--- src/rtl/nes_pkg.sv ---
// Shared definitions for the NES gamepad front end and the display stage that consumes it.
package nes_pkg;

    localparam int NUM_BUTTONS = 8;

    localparam int BTN_A      = 0;
    localparam int BTN_B      = 1;
    localparam int BTN_SELECT = 2;
    localparam int BTN_START  = 3;
    localparam int BTN_UP     = 4;
    localparam int BTN_DOWN   = 5;
    localparam int BTN_LEFT   = 6;
    localparam int BTN_RIGHT  = 7;

    typedef enum logic [2:0] {
        IDLE  = 3'd0,
        LATCH = 3'd1,
        LOW   = 3'd2,
        HIGH  = 3'd3,
        DONE  = 3'd4
    } nes_state_e;

    function automatic int max_int(input int a, input int b);
        return (a > b) ? a : b;
    endfunction

endpackage

--- src/rtl/sync2.sv ---
// Two-flop synchronizer for asynchronous single-bit inputs, with a selectable reset level.
module sync2 #(
    parameter logic RESET_VAL = 1'b0
) (
    input  logic clk,
    input  logic reset,
    input  logic d_i,
    output logic q_o
);

    logic [1:0] sync_q;

    always_ff @(posedge clk) begin
        if (reset) begin
            sync_q <= {2{RESET_VAL}};
        end else begin
            sync_q <= {sync_q[0], d_i};
        end
    end

    assign q_o = sync_q[1];

endmodule

--- src/rtl/nes_controller_reader.sv ---
// Latch/clock sequencer for the NES 4021 pad: one frame per poll period, eight inverted
// samples shifted in LSB first, published as a parallel byte with a one-cycle strobe.
module nes_controller_reader
    import nes_pkg::*;
#(
    parameter int LATCH_CYCLES = 600,
    parameter int HALF_CYCLES  = 300,
    parameter int POLL_CYCLES  = 833_333
) (
    input  logic                   clk,
    input  logic                   reset,
    input  logic                   nesData,
    output logic                   nesLatch,
    output logic                   nesClk,
    output logic [NUM_BUTTONS-1:0] buttons,
    output logic                   buttonsValid
);

    localparam int PHASE_MAX = max_int(LATCH_CYCLES, HALF_CYCLES);
    localparam int PHASE_W   = (PHASE_MAX > 1) ? $clog2(PHASE_MAX) : 1;
    localparam int POLL_W    = $clog2(POLL_CYCLES);
    localparam int BIT_W     = $clog2(NUM_BUTTONS);

    localparam logic [PHASE_W-1:0] LATCH_LAST = PHASE_W'(LATCH_CYCLES - 1);
    localparam logic [PHASE_W-1:0] HALF_LAST  = PHASE_W'(HALF_CYCLES - 1);
    localparam logic [POLL_W-1:0]  POLL_LAST  = POLL_W'(POLL_CYCLES - 1);
    localparam logic [BIT_W-1:0]   BIT_LAST   = BIT_W'(NUM_BUTTONS - 1);

    nes_state_e             state_q, state_d;
    logic [PHASE_W-1:0]     phase_q, phase_d;
    logic [POLL_W-1:0]      poll_q, poll_d;
    logic [BIT_W-1:0]       bit_q, bit_d;
    logic [NUM_BUTTONS-1:0] shift_q, shift_d;
    logic [NUM_BUTTONS-1:0] buttons_q, buttons_d;
    logic                   latch_q, latch_d;
    logic                   nes_clk_q, nes_clk_d;
    logic                   valid_q, valid_d;
    logic                   data_sync;
    logic                   sample;
    logic                   frame_start;

    // Idles released (pull-up level) so reset never looks like a pressed button.
    sync2 #(
        .RESET_VAL(1'b1)
    ) u_data_sync (
        .clk  (clk),
        .reset(reset),
        .d_i  (nesData),
        .q_o  (data_sync)
    );

    always_ff @(posedge clk) begin
        if (reset) begin
            state_q <= IDLE;
        end else begin
            state_q <= state_d;
        end
    end

    always_comb begin
        state_d = state_q;
        case (state_q)
            IDLE:    if (poll_q == POLL_LAST) state_d = LATCH;
            LATCH:   if (phase_q == LATCH_LAST) state_d = LOW;
            LOW:     if (phase_q == HALF_LAST) state_d = (bit_q == BIT_LAST) ? DONE : HIGH;
            HIGH:    if (phase_q == HALF_LAST) state_d = LOW;
            DONE:    state_d = IDLE;
            default: state_d = IDLE;
        endcase
    end

    // Outputs are registered from the next state so they line up with state_q and never glitch.
    always_comb begin
        latch_d   = (state_d == LATCH);
        nes_clk_d = (state_d == HIGH);
        valid_d   = (state_d == DONE);
        buttons_d = (state_d == DONE) ? shift_d : buttons_q;
    end

    always_comb begin
        sample      = (state_q == LOW) && (phase_q == HALF_LAST);
        frame_start = (state_d == LATCH) && (state_q != LATCH);
        phase_d     = (state_d != state_q) ? '0 : phase_q + 1'b1;
        poll_d      = (frame_start || poll_q == POLL_LAST) ? '0 : poll_q + 1'b1;

        bit_d = bit_q;
        if (state_q == IDLE) begin
            bit_d = '0;
        end else if (state_q == HIGH && phase_q == HALF_LAST) begin
            bit_d = bit_q + 1'b1;
        end

        shift_d = sample ? {~data_sync, shift_q[NUM_BUTTONS-1:1]} : shift_q;
    end

    // Poll counter resets to its last value so the first frame starts right after reset.
    always_ff @(posedge clk) begin
        if (reset) begin
            phase_q   <= '0;
            poll_q    <= POLL_LAST;
            bit_q     <= '0;
            shift_q   <= '0;
            buttons_q <= '0;
            latch_q   <= 1'b0;
            nes_clk_q <= 1'b0;
            valid_q   <= 1'b0;
        end else begin
            phase_q   <= phase_d;
            poll_q    <= poll_d;
            bit_q     <= bit_d;
            shift_q   <= shift_d;
            buttons_q <= buttons_d;
            latch_q   <= latch_d;
            nes_clk_q <= nes_clk_d;
            valid_q   <= valid_d;
        end
    end

    assign nesLatch     = latch_q;
    assign nesClk       = nes_clk_q;
    assign buttons      = buttons_q;
    assign buttonsValid = valid_q;

endmodule

--- config.mk ---
export PLATFORM = asap7
export DESIGN_NAME = nes_controller_reader
export DESIGN_NICKNAME = d
export VERILOG_FILES = /design/src/rtl/nes_pkg.sv /design/src/rtl/sync2.sv /design/src/rtl/nes_controller_reader.sv
export SDC_FILE = /design/constraint.sdc
export NUM_CORES = 1
export LEC_CHECK = 0
export BUFFER_PORTS_ARGS = -buffer_cell BUFx4_ASAP7_75t_R
export CORE_ASPECT_RATIO = 1.75
export CORE_UTILIZATION = 50
export CORNER = WC
export DETAILED_ROUTE_END_ITERATION = 10
export GPL_ROUTABILITY_DRIVEN = 0
export PLACE_DENSITY = 0.69
export SLEW_MARGIN = 20
export SYNTH_ARGS = -nofsm -noshare
export SYNTH_HDL_FRONTEND = slang
export SYNTH_SLANG_ARGS = --single-unit
--- constraint.sdc ---
# times in ps, capacitances in fF
create_clock -name clk -period 540 [get_ports clk]
set_input_delay 108 -clock clk [delete_from_list [all_inputs] [get_ports clk]]
set_output_delay 108 -clock clk [all_outputs]
set_load 3 [all_outputs]
==> results.md, run 1 <==
* Starting density of the core at about 52%
* Post-placement worst setup slack at 41.8 ps
* Inserted Clock Buffers at 5
* First DRT Iteration DRCs at 24
* Worst-margin pin slew at about 160 ps
* Area leader, netlist: DFFHQNx1
* Setup TNS at 0 ps
* Share of layout cells above drive strength 1 at roughly a third
* Via count at 2,347
* Yosys reg bits at 55
* # IOs at 14
* Mapped Area at 38.5 um^2
* Area of the multi-input gates at 18.9 um^2
* CTS Hold Bufs at 0
* Layout area overhead at 9.58%
* M2 wire length at 202 um
* Gr ovfl total at 0
* Clock Path Buffers at 2
* Register area at 16.0 um^2
* Wire length per cell at around 1.5 um
* Final worst slack at 35.8 ps
* Fill cell total of the finished layout at between 400 and 500
* Die Span X at 8.63 um
* Status: completed
* Worst-skew pair later-pin latency at roughly 89 ps
* Max IR drop VDD at 2590 uV
* Clk slew on worst S/H paths at about 50 ps
* Nets at roughly 300
* Postcts setup bufs at 0
* Highest Clock Rate at 1980 MHz
* Post-route insts no fill at 386
* Tot Pwr at between 200 and 300 uW
* Slowest cell on the critical path: OR5x2
* Htree depth at 2
* M3 WL post-DR at roughly 330 um
* Final design utilization at 56.5%
* Critical Path RT at between 600 and 700 ps
* Crit Path Class: reg2reg
* Buffers added on ports at 13
* Die footprint at 117 um^2
* Max FO, Critical Path at 6
* CTS root buf: BUFx4
* Clk sinks at 55
* 1st-pass router iterations at 4
* Power Density at 6580 mW/mm^2
* DRT Wirelength at 570 um
* Slew Limit Fails at 0
* DRT antenna net count at 0
* HPWL Detailed at around 430 um
* Synth top area share at about two fifths
* Tot GR Track Use at 6.52%
* Commonest non-fill, non-tap cell in the layout: DFFHQNx1
* Top post-synthesis cells by area: DFFHQNx1, OA211x2, BUFx2
* CTS tree: done
* Largest net degree at the start of global routing at 24
* Final setup violation count at 0
* Crit path DAT at about 570 ps
* YS warnings at 1
* Max_cap viols at 0
* Number of global-route vias before repair at 2,325
* Dpl cells at 378
* FP Rows at 42
* Sequential area share after synthesis at a little over two fifths
* Mapped Cells at 298
* DRC at 0
* Worst path max stage delay at 107 ps
* Worst path cell trace: OR5x1 > OR3x1 > OR5x2 > OR5x1 > XNOR2x1 > AO21x2
* Distinct cells, synth at 27
* CP endpoint kind: flip-flop
* CTS resizes at 0
* RSZ-0062 raised after global routing: no
* Hold/Removal Path Class: reg2reg
* First-pass GRT wire length at 990 um
* Avg Inst Size Synth at 0.129 um^2
* Final Critical Period at 504 ps
* Clk_skew at 7.32 ps
* CP startpoint kind: flip-flop
* M4 WL at ~23 um
* Leakage at roughly 560 nW
* Die Y at around 14 um
* Drt via density at approximately 6.1
* Core region area at 74.7 um^2
* Final Hold Violating Endpoints at 0
* Worst slew margin at 50.3%
* Final Cycle Share at 93.4%
* Syn nets at 301
* Most frequent cells in the layout: DFFHQNx1, INVx1, OA211x2
* Cell mode on critical path: OR5x1
* Diode count at 0
==> sequential cells by signal, summed over array words and instances, names as in the netlist <==
register / flops
poll_q: 20
phase_q: 10
buttons: 8
shift_q: 7
bit_q: 3
state_q: 3
u_data_sync.sync_q: 2
nesClk: 1
nesLatch: 1
==> routing by layer <==
layer	global-route usage, %	up-vias	share of wire [%]
M6	0	0	0
M7	0	-	0
M5	2.41	0	2.5
M1	-	1002	-
M2	11.7	1277	35
M4	1.69	11	4.0
M3	15.5	57	58
==> path summary, 6_finish.rpt <==
| kind | from | end | slack (ps) | cells after the start |
|---|---|---|---|---|
| worst min-delay path | u_data_sync.sync_q[0]$_SDFF_PP1_ | u_data_sync.sync_q[1]$_SDFF_PP1_ | 60 | 1 |
| worst max register to register | poll_q[7]$_SDFF_PP0_ | poll_q[19]$_SDFF_PP1_ | 36 | 6 |
| worst max-delay path | poll_q[7]$_SDFF_PP0_ | poll_q[19]$_SDFF_PP1_ | 36 | 6 |
| worst min register to register | u_data_sync.sync_q[0]$_SDFF_PP1_ | u_data_sync.sync_q[1]$_SDFF_PP1_ | 60 | 1 |
==> synth_stat cells (all sizes together) <==
cell type  number
OA21            3
AND5            3
AND4            4
NAND2          12
XNOR2           9
NOR2           15
OR3            19
NOR3            1
AO32            1
OR5             8
NAND3           1
BUF            29
OA211          21
OAI21          11
OR4             7
AO21           19
DFFHQN         55
OR2            14
XOR2            9
AND3           14
INV            33
AND2           10
==> where the power goes <==
group,internal [mW],switching (mW),leakage [nW]
clock network,0.0297,0.0319,21.7
logic,0.0427,0.0447,386
registers,0.118,0.0104,150
total,0.190,0.0871,558
==> critical path: cells and delay by family (launching register included) <==
| kind | cells | cell delay, ps |
|---|---|---|
| AO/OA/AOI/OAI | 1 | 33 |
| flip-flops | 1 | 97 |
| AND/OR/NAND/NOR | 4 | 333 |
| XOR/XNOR | 1 | 21 |
==> cell type report <==
type	instances	share of cell area, %
multi-input combinational	181	44.8
tap	84	5.81
sequential	55	38.0
inverter	33	3.42
clock buffer	6	2.25
timing repair buffer	25	5.22
clock inverter	2	0.484
==> kinds of logic after synthesis <==
group / count (synthesis) / synth area share [%]
flops: 55 / 41.7
buf+inv: 62 / 9.24
simple gates: 108 / 26.4
compound gates: 55 / 15.1
xor+xnor: 18 / 7.57
==> metrics by stage <==
stage | cell area [um^2] | hold WS [ps]
detailed placement | 41.0 | 67.9
floorplan | 38.5 | 67.4
global route | 42.2 | 55.7
global placement | 41.0 | 68.1
CTS | 42.2 | 59.8
finish | 42.2 | 59.8
Power figures use the tool's default switching activity.
==> run 2: changes to the inputs <==
- PLACE_DENSITY: 0.69 -> 0.8
==> run 2 against run 1 <==
  * Wire length shrank 2.5%
  * Critical path depth unchanged
  * Count of clock-buffer cells in the layout did not move
==> results.md, run 2 (synthesis gave the netlist of run 1 again) <==
* Status: completed (unchanged)
* Share of layout cells above drive strength 1 at 33.1% (unchanged)
* Sw power at 85.2 uW (was 87.1 uW)
* Seq pwr share at 48.5% (was 46.1%)
* CTS root buf: BUFx4 (unchanged)
* M4 WL at 27 um (was 23 um)
* M2 wire length at 194 um (was 202 um)
* Die Span X at 8.63 um (unchanged)
* FP Rows at 42 (unchanged)
* Worst path max stage delay at 107 ps (about the same)
* Fill cell total of the finished layout at 370 (was 417)
* DRT antenna net count at 0 (unchanged)
* Most frequent cells in the layout: DFFHQNx1, INVx1, OA211x2 (unchanged)
* 1st-pass router iterations at 2 (was 4)
* DRT Wirelength at 556 um (was 570 um)
* Clk sinks at 55 (unchanged)
* Tot GR Track Use at 6.35% (was 6.52%)
* Slew Limit Fails at 0 (unchanged)
* Worst slew margin at 48.4% (was 50.3%)
* Highest Clock Rate at 1980 MHz (about the same)
* First-pass GRT wire length at 970 um (was 990 um)
* Clk_skew at 7.52 ps (was 7.32 ps)
* DRC at 0 (unchanged)
* CP startpoint kind: flip-flop (unchanged)
* Starting density of the core at 51.5% (unchanged)
* Critical Path RT at 606 ps (was 608 ps)
* Nets at 304 (unchanged)
* Worst path cell trace: OR5x1 > OR3x1 > OR5x2 > OR5x1 > XNOR2x1 > AO21x2 (unchanged)
* CTS tree: done (unchanged)
* M3 WL post-DR at 323 um (was 329 um)
* Final Critical Period at 505 ps (was 504 ps)
* Max_cap viols at 0 (unchanged)
* Top reg by flops: poll_q (unchanged)
* Die footprint at 117 um^2 (unchanged)
* Comb power frac at 33.5% (was 31.7%)
* Diode count at 0 (unchanged)
* Max FO, Critical Path at 6 (unchanged)
* RSZ-0062 raised after global routing: no (unchanged)
* Clock power frac at 17.9% (was 22.2%)
* Gr ovfl total at 0 (unchanged)
* Worst-margin pin slew at 165 ps (was 159 ps)
* Fin area at 41.9 um^2 (was 42.2 um^2)
* Die Y at 13.6 um (unchanged)
* Slowest cell on the critical path: OR5x2 (unchanged)
* Max reg flops at 20 (unchanged)
* Power Density at 6300 mW/mm^2 (was 6580 mW/mm^2)
* Drt via density at 6.07 (was 6.08)
* Hold/Removal Path Class: in2reg (was reg2reg)
* Worst-skew pair later-pin latency at 87 ps (was 89 ps)
* Max IR drop VDD at 2060 uV (was 2590 uV)
* # IOs at 14 (unchanged)
* Crit Path Class: reg2reg (unchanged)
* Final setup violation count at 0 (unchanged)
* First DRT Iteration DRCs at 17 (was 24)
* Pint at 178 uW (was 190 uW)
* CP endpoint kind: flip-flop (unchanged)
* Placed cell area at 41.0 um^2 (unchanged)
* Switching share of power at 32.3% (was 31.4%)
* CTS Hold Bufs at 0 (unchanged)
* Dpl cells at 378 (unchanged)
* Core region area at 74.7 um^2 (unchanged)
* CTS resizes at 0 (unchanged)
* Gate family responsible for the most delay along the worst path: simple AND/OR/NAND/NOR gates (unchanged)
* Crit path DAT at 572 ps (about the same)
* Layout area overhead at 8.71% (was 9.58%)
* Final Hold Violating Endpoints at 0 (unchanged)
* Inserted Clock Buffers at 5 (unchanged)
* Clk slew on worst S/H paths at 45 ps (was 50 ps)
* Clock Path Buffers at 2 (unchanged)
* Wire length per cell at 1.44 um (was 1.48 um)
* Postcts setup bufs at 0 (unchanged)
* Setup TNS at 0 ps (unchanged)
* CP bufs+invs at 0 (unchanged)
* Leakage at 549 nW (was 558 nW)
* Buffers added on ports at 13 (unchanged)
* Cell mode on critical path: OR5x1 (unchanged)
* Final Cycle Share at 93.6% (was 93.4%)
* Commonest non-fill, non-tap cell in the layout: DFFHQNx1 (unchanged)
* Via count at 2,342 (was 2,347)
* Post-route insts no fill at 386 (unchanged)
* Number of global-route vias before repair at 2,317 (was 2,325)
* HPWL Detailed at 423 um (was 427 um)
* Largest net degree at the start of global routing at 24 (unchanged)
* Htree depth at 2 (unchanged)
-- run 2: cell types whose count changed in the layout (fill, tap and decap cells not counted) --
cell	delta
BUFx24	-1
BUFx4f	+1
INVx3	+1
INVx5	-2
INVx6	+1
-- run 2: worst paths after layout --
check	startpoint	to	slack [ps]	cells past startpoint
worst max-delay path	poll_q[6]$_SDFF_PP0_	poll_q[19]$_SDFF_PP1_	35	6
worst min register to register	u_data_sync.sync_q[0]$_SDFF_PP1_	u_data_sync.sync_q[1]$_SDFF_PP1_	66	1
worst max register to register	poll_q[6]$_SDFF_PP0_	poll_q[19]$_SDFF_PP1_	35	6
worst min-delay path	nesData	u_data_sync.sync_q[0]$_SDFF_PP1_	63	2
-- run 2: power by group through the flow --
| stage | logic [mW] | clock network (mW) | registers [mW] |
|---|---|---|---|
| after global routing | 0.0934 | 0.0517 | 0.129 |
| after global placement | 0.0876 | 0 | 0.132 |
| after detailed placement | 0.0883 | 0 | 0.132 |
| final | 0.0884 | 0.0472 | 0.128 |
| after floorplan | 0.0748 | 0 | 0.133 |
| after CTS | 0.0887 | 0.0481 | 0.128 |
-- run 2: final cells by class --
type | instances | area, um^2 | area share, %
Tap cell | 84 | 2.45 | 5.85
Inverter | 33 | 1.44 | 3.45
Clock inverter | 2 | 0.190 | 0.453
Clock buffer | 6 | 0.627 | 1.50
Multi-Input combinational cell | 181 | 18.9 | 45.2
Timing Repair Buffer | 25 | 2.20 | 5.26
Sequential cell | 55 | 16.0 | 38.3
-- run 2: stage by stage --
step | worst slack, ps | utilization, % | hold WS (ps) | total power [mW]
after floorplan | 32.9 | - | 67.4 | 0.208
after global routing | 24.3 | 56.0 | 55.2 | 0.274
after CTS | 35.0 | 56.0 | 60.5 | 0.265
after detailed placement | 39.6 | 54.9 | 73.1 | 0.221
final | 34.6 | 56.0 | 62.7 | 0.264
after global placement | 41.4 | 54.9 | 72.6 | 0.220
-- run 2: layer usage --
layer / GRT usage (%) / share of wire, %
M7: 0 / 0
M3: 15.2 / 58
M5: 2.08 / 1.8
M4: 1.76 / 4.9
M6: 0 / 0
M2: 11.4 / 35
==> run 3: changes to the inputs <==
- CORE_MARGIN: not set -> 0.5
==> run 3 against run 2 <==
  * Total power is 0.61% higher
  * Setup slack better by 3.1 ps
  * Design area stayed put
  * Die area is 18% lower
  * Sequential power hardly changed
  * Sequential cell count stayed put
  * Highest routed layer unchanged
==> results.md, run 3 (synthesis gave the netlist of run 1 again) <==
* First-pass GRT wire length at 985 um (was 970 um)
* Share of layout cells above drive strength 1 at 33.1% (unchanged)
* Buffers added on ports at 13 (unchanged)
* Max FO, Critical Path at 6 (unchanged)
* Final setup violation count at 0 (unchanged)
* M2 wire length at 196 um (was 194 um)
* Leakage at 548 nW (was 549 nW)
* 1st-pass router iterations at 4 (was 2)
* CTS resizes at 0 (unchanged)
* Critical Path RT at 627 ps (was 606 ps)
* Slew Limit Fails at 0 (unchanged)
* M4 WL at 22 um (was 27 um)
* M3 WL post-DR at 359 um (was 323 um)
* Tot Pwr at 265 uW (was 264 uW)
* Comb power frac at 33.2% (was 33.5%)
* # IOs at 14 (unchanged)
* Max_cap viols at 0 (unchanged)
* Status: completed (unchanged)
* RSZ-0062 raised after global routing: no (unchanged)
* Drt via density at 6.23 (was 6.07)
* Die Span X at 7.63 um (was 8.63 um)
* CTS root buf: BUFx4 (unchanged)
* Final Cycle Share at 93.0% (was 93.6%)
* Switching share of power at 31.8% (was 32.3%)
* First DRT Iteration DRCs at 34 (was 17)
* Final Hold Violating Endpoints at 0 (unchanged)
* Layout area overhead at 8.71% (unchanged)
* Top reg by flops: poll_q (unchanged)
* Clk slew on worst S/H paths at 43 ps (was 45 ps)
* Clock Path Buffers at 2 (unchanged)
* Hold/Removal Path Class: in2reg (unchanged)
* Htree depth at 2 (unchanged)
* Inserted Clock Buffers at 5 (unchanged)
* Largest net degree at the start of global routing at 24 (unchanged)
* CP startpoint kind: flip-flop (unchanged)
* Commonest non-fill, non-tap cell in the layout: DFFHQNx1 (unchanged)
* Diode count at 0 (unchanged)
* Clk_skew at 5.88 ps (was 7.52 ps)
* Number of global-route vias before repair at 2,311 (was 2,317)
* Clock power frac at 18.0% (was 17.9%)
* Die Y at 12.6 um (was 13.6 um)
* DRT Wirelength at 587 um (was 556 um)
* Seq pwr share at 48.8% (was 48.5%)
* Sw power at 84.4 uW (was 85.2 uW)
* Setup TNS at 0 ps (unchanged)
* FP Rows at 42 (unchanged)
* Wire length per cell at 1.52 um (was 1.44 um)
* Tot GR Track Use at 7.96% (was 6.35%)
* Core region area at 74.7 um^2 (unchanged)
* Worst-margin pin slew at 164 ps (was 165 ps)
* Max reg flops at 20 (unchanged)
* Postcts setup bufs at 0 (unchanged)
* Power Density at 6340 mW/mm^2 (was 6300 mW/mm^2)
* Max IR drop VDD at 1820 uV (was 2060 uV)
* DRT antenna net count at 0 (unchanged)
* Pint at 180 uW (was 178 uW)
* Highest Clock Rate at 1990 MHz (was 1980 MHz)
* Nets at 304 (unchanged)
* Fill cell total of the finished layout at 376 (was 370)
* Worst slew margin at 48.8% (was 48.4%)
* Crit path DAT at 590 ps (was 572 ps)
* Most frequent cells in the layout: DFFHQNx1, INVx1, OA211x2 (unchanged)
* HPWL Detailed at 460 um (was 423 um)
* CTS Hold Bufs at 0 (unchanged)
* Starting density of the core at 51.5% (unchanged)
* CP endpoint kind: flip-flop (unchanged)
* CTS tree: done (unchanged)
* Final Critical Period at 502 ps (was 505 ps)
* Via count at 2,404 (was 2,342)
* Crit Path Class: reg2reg (unchanged)
* DRC at 0 (unchanged)
* Die footprint at 96.2 um^2 (was 117 um^2)
* Gr ovfl total at 0 (unchanged)
* Clk sinks at 55 (unchanged)
* Worst-skew pair later-pin latency at 85 ps (was 87 ps)
[run 3: cell count changes in the layout (fill, tap and decap cells not counted), sizes merged]
| cell | before | now |
|---|---|---|
| BUF | 31 | 33 |
| INV | 35 | 33 |
[run 3: power by group through the flow]
stage               registers, mW  logic, mW  clock network, mW
floorplan                   0.133     0.0748                  0
global placement            0.134     0.0866                  0
detailed placement          0.134     0.0877                  0
CTS                         0.129     0.0878             0.0484
global route                0.130     0.0920             0.0510
finish                      0.130     0.0880             0.0478
[run 3: metal layers]
metal | vias to the layer above | GRT usage, % | part of all wire, %
M7 | - | 0 | 0
M6 | 0 | 0 | 0
M5 | 0 | 2.20 | 1.5
M4 | 7 | 2.01 | 3.7
M3 | 58 | 19.7 | 61
M2 | 1338 | 13.9 | 33
M1 | 1001 | - | -
[run 3: final cells by class]
cell class / instances / area, um^2 / share of cell area, %
flip-flops and latches: 55 / 16.0 / 38.3
well taps: 84 / 2.45 / 5.85
multi-input cells: 181 / 18.9 / 45.2
repair buffers: 25 / 2.20 / 5.26
clock buffers: 8 / 0.816 / 1.95
inverters: 33 / 1.44 / 3.45
[run 3: final timing paths]
check             cells after the start  slack, ps                        startpoint                                to
setup / recovery                      6         38              poll_q[6]$_SDFF_PP0_             poll_q[19]$_SDFF_PP1_
hold reg to reg                       1         68  u_data_sync.sync_q[0]$_SDFF_PP1_  u_data_sync.sync_q[1]$_SDFF_PP1_
setup reg to reg                      6         38              poll_q[6]$_SDFF_PP0_             poll_q[19]$_SDFF_PP1_
hold / removal                        2         64                           nesData  u_data_sync.sync_q[0]$_SDFF_PP1_
[run 3: through the flow]
| stage | hold WS (ps) | setup slack, ps | util, % | area (um^2) | std cells |
|---|---|---|---|---|---|
| floorplan | 67.4 | 32.9 | - | 38.5 | 298 |
| CTS | 62.8 | 40.1 | 56.0 | 41.9 | 386 |
| detailed placement | 72.3 | 41.3 | 54.9 | 41.0 | 378 |
| finish | 64.0 | 37.6 | 56.0 | 41.9 | 386 |
| global placement | 73.1 | 44.1 | 54.9 | 41.0 | 378 |
| global route | 58.0 | 24.1 | 56.0 | 41.9 | 386 |
[run 3: worst max-delay path, stage by stage (launching register included)]
cell and delay (ps):
DFFHQNx1 100, OR5x1 81, OR3x1 58, OR5x2 107, OR5x1 86, XNOR2x1 35, AO21x2 36
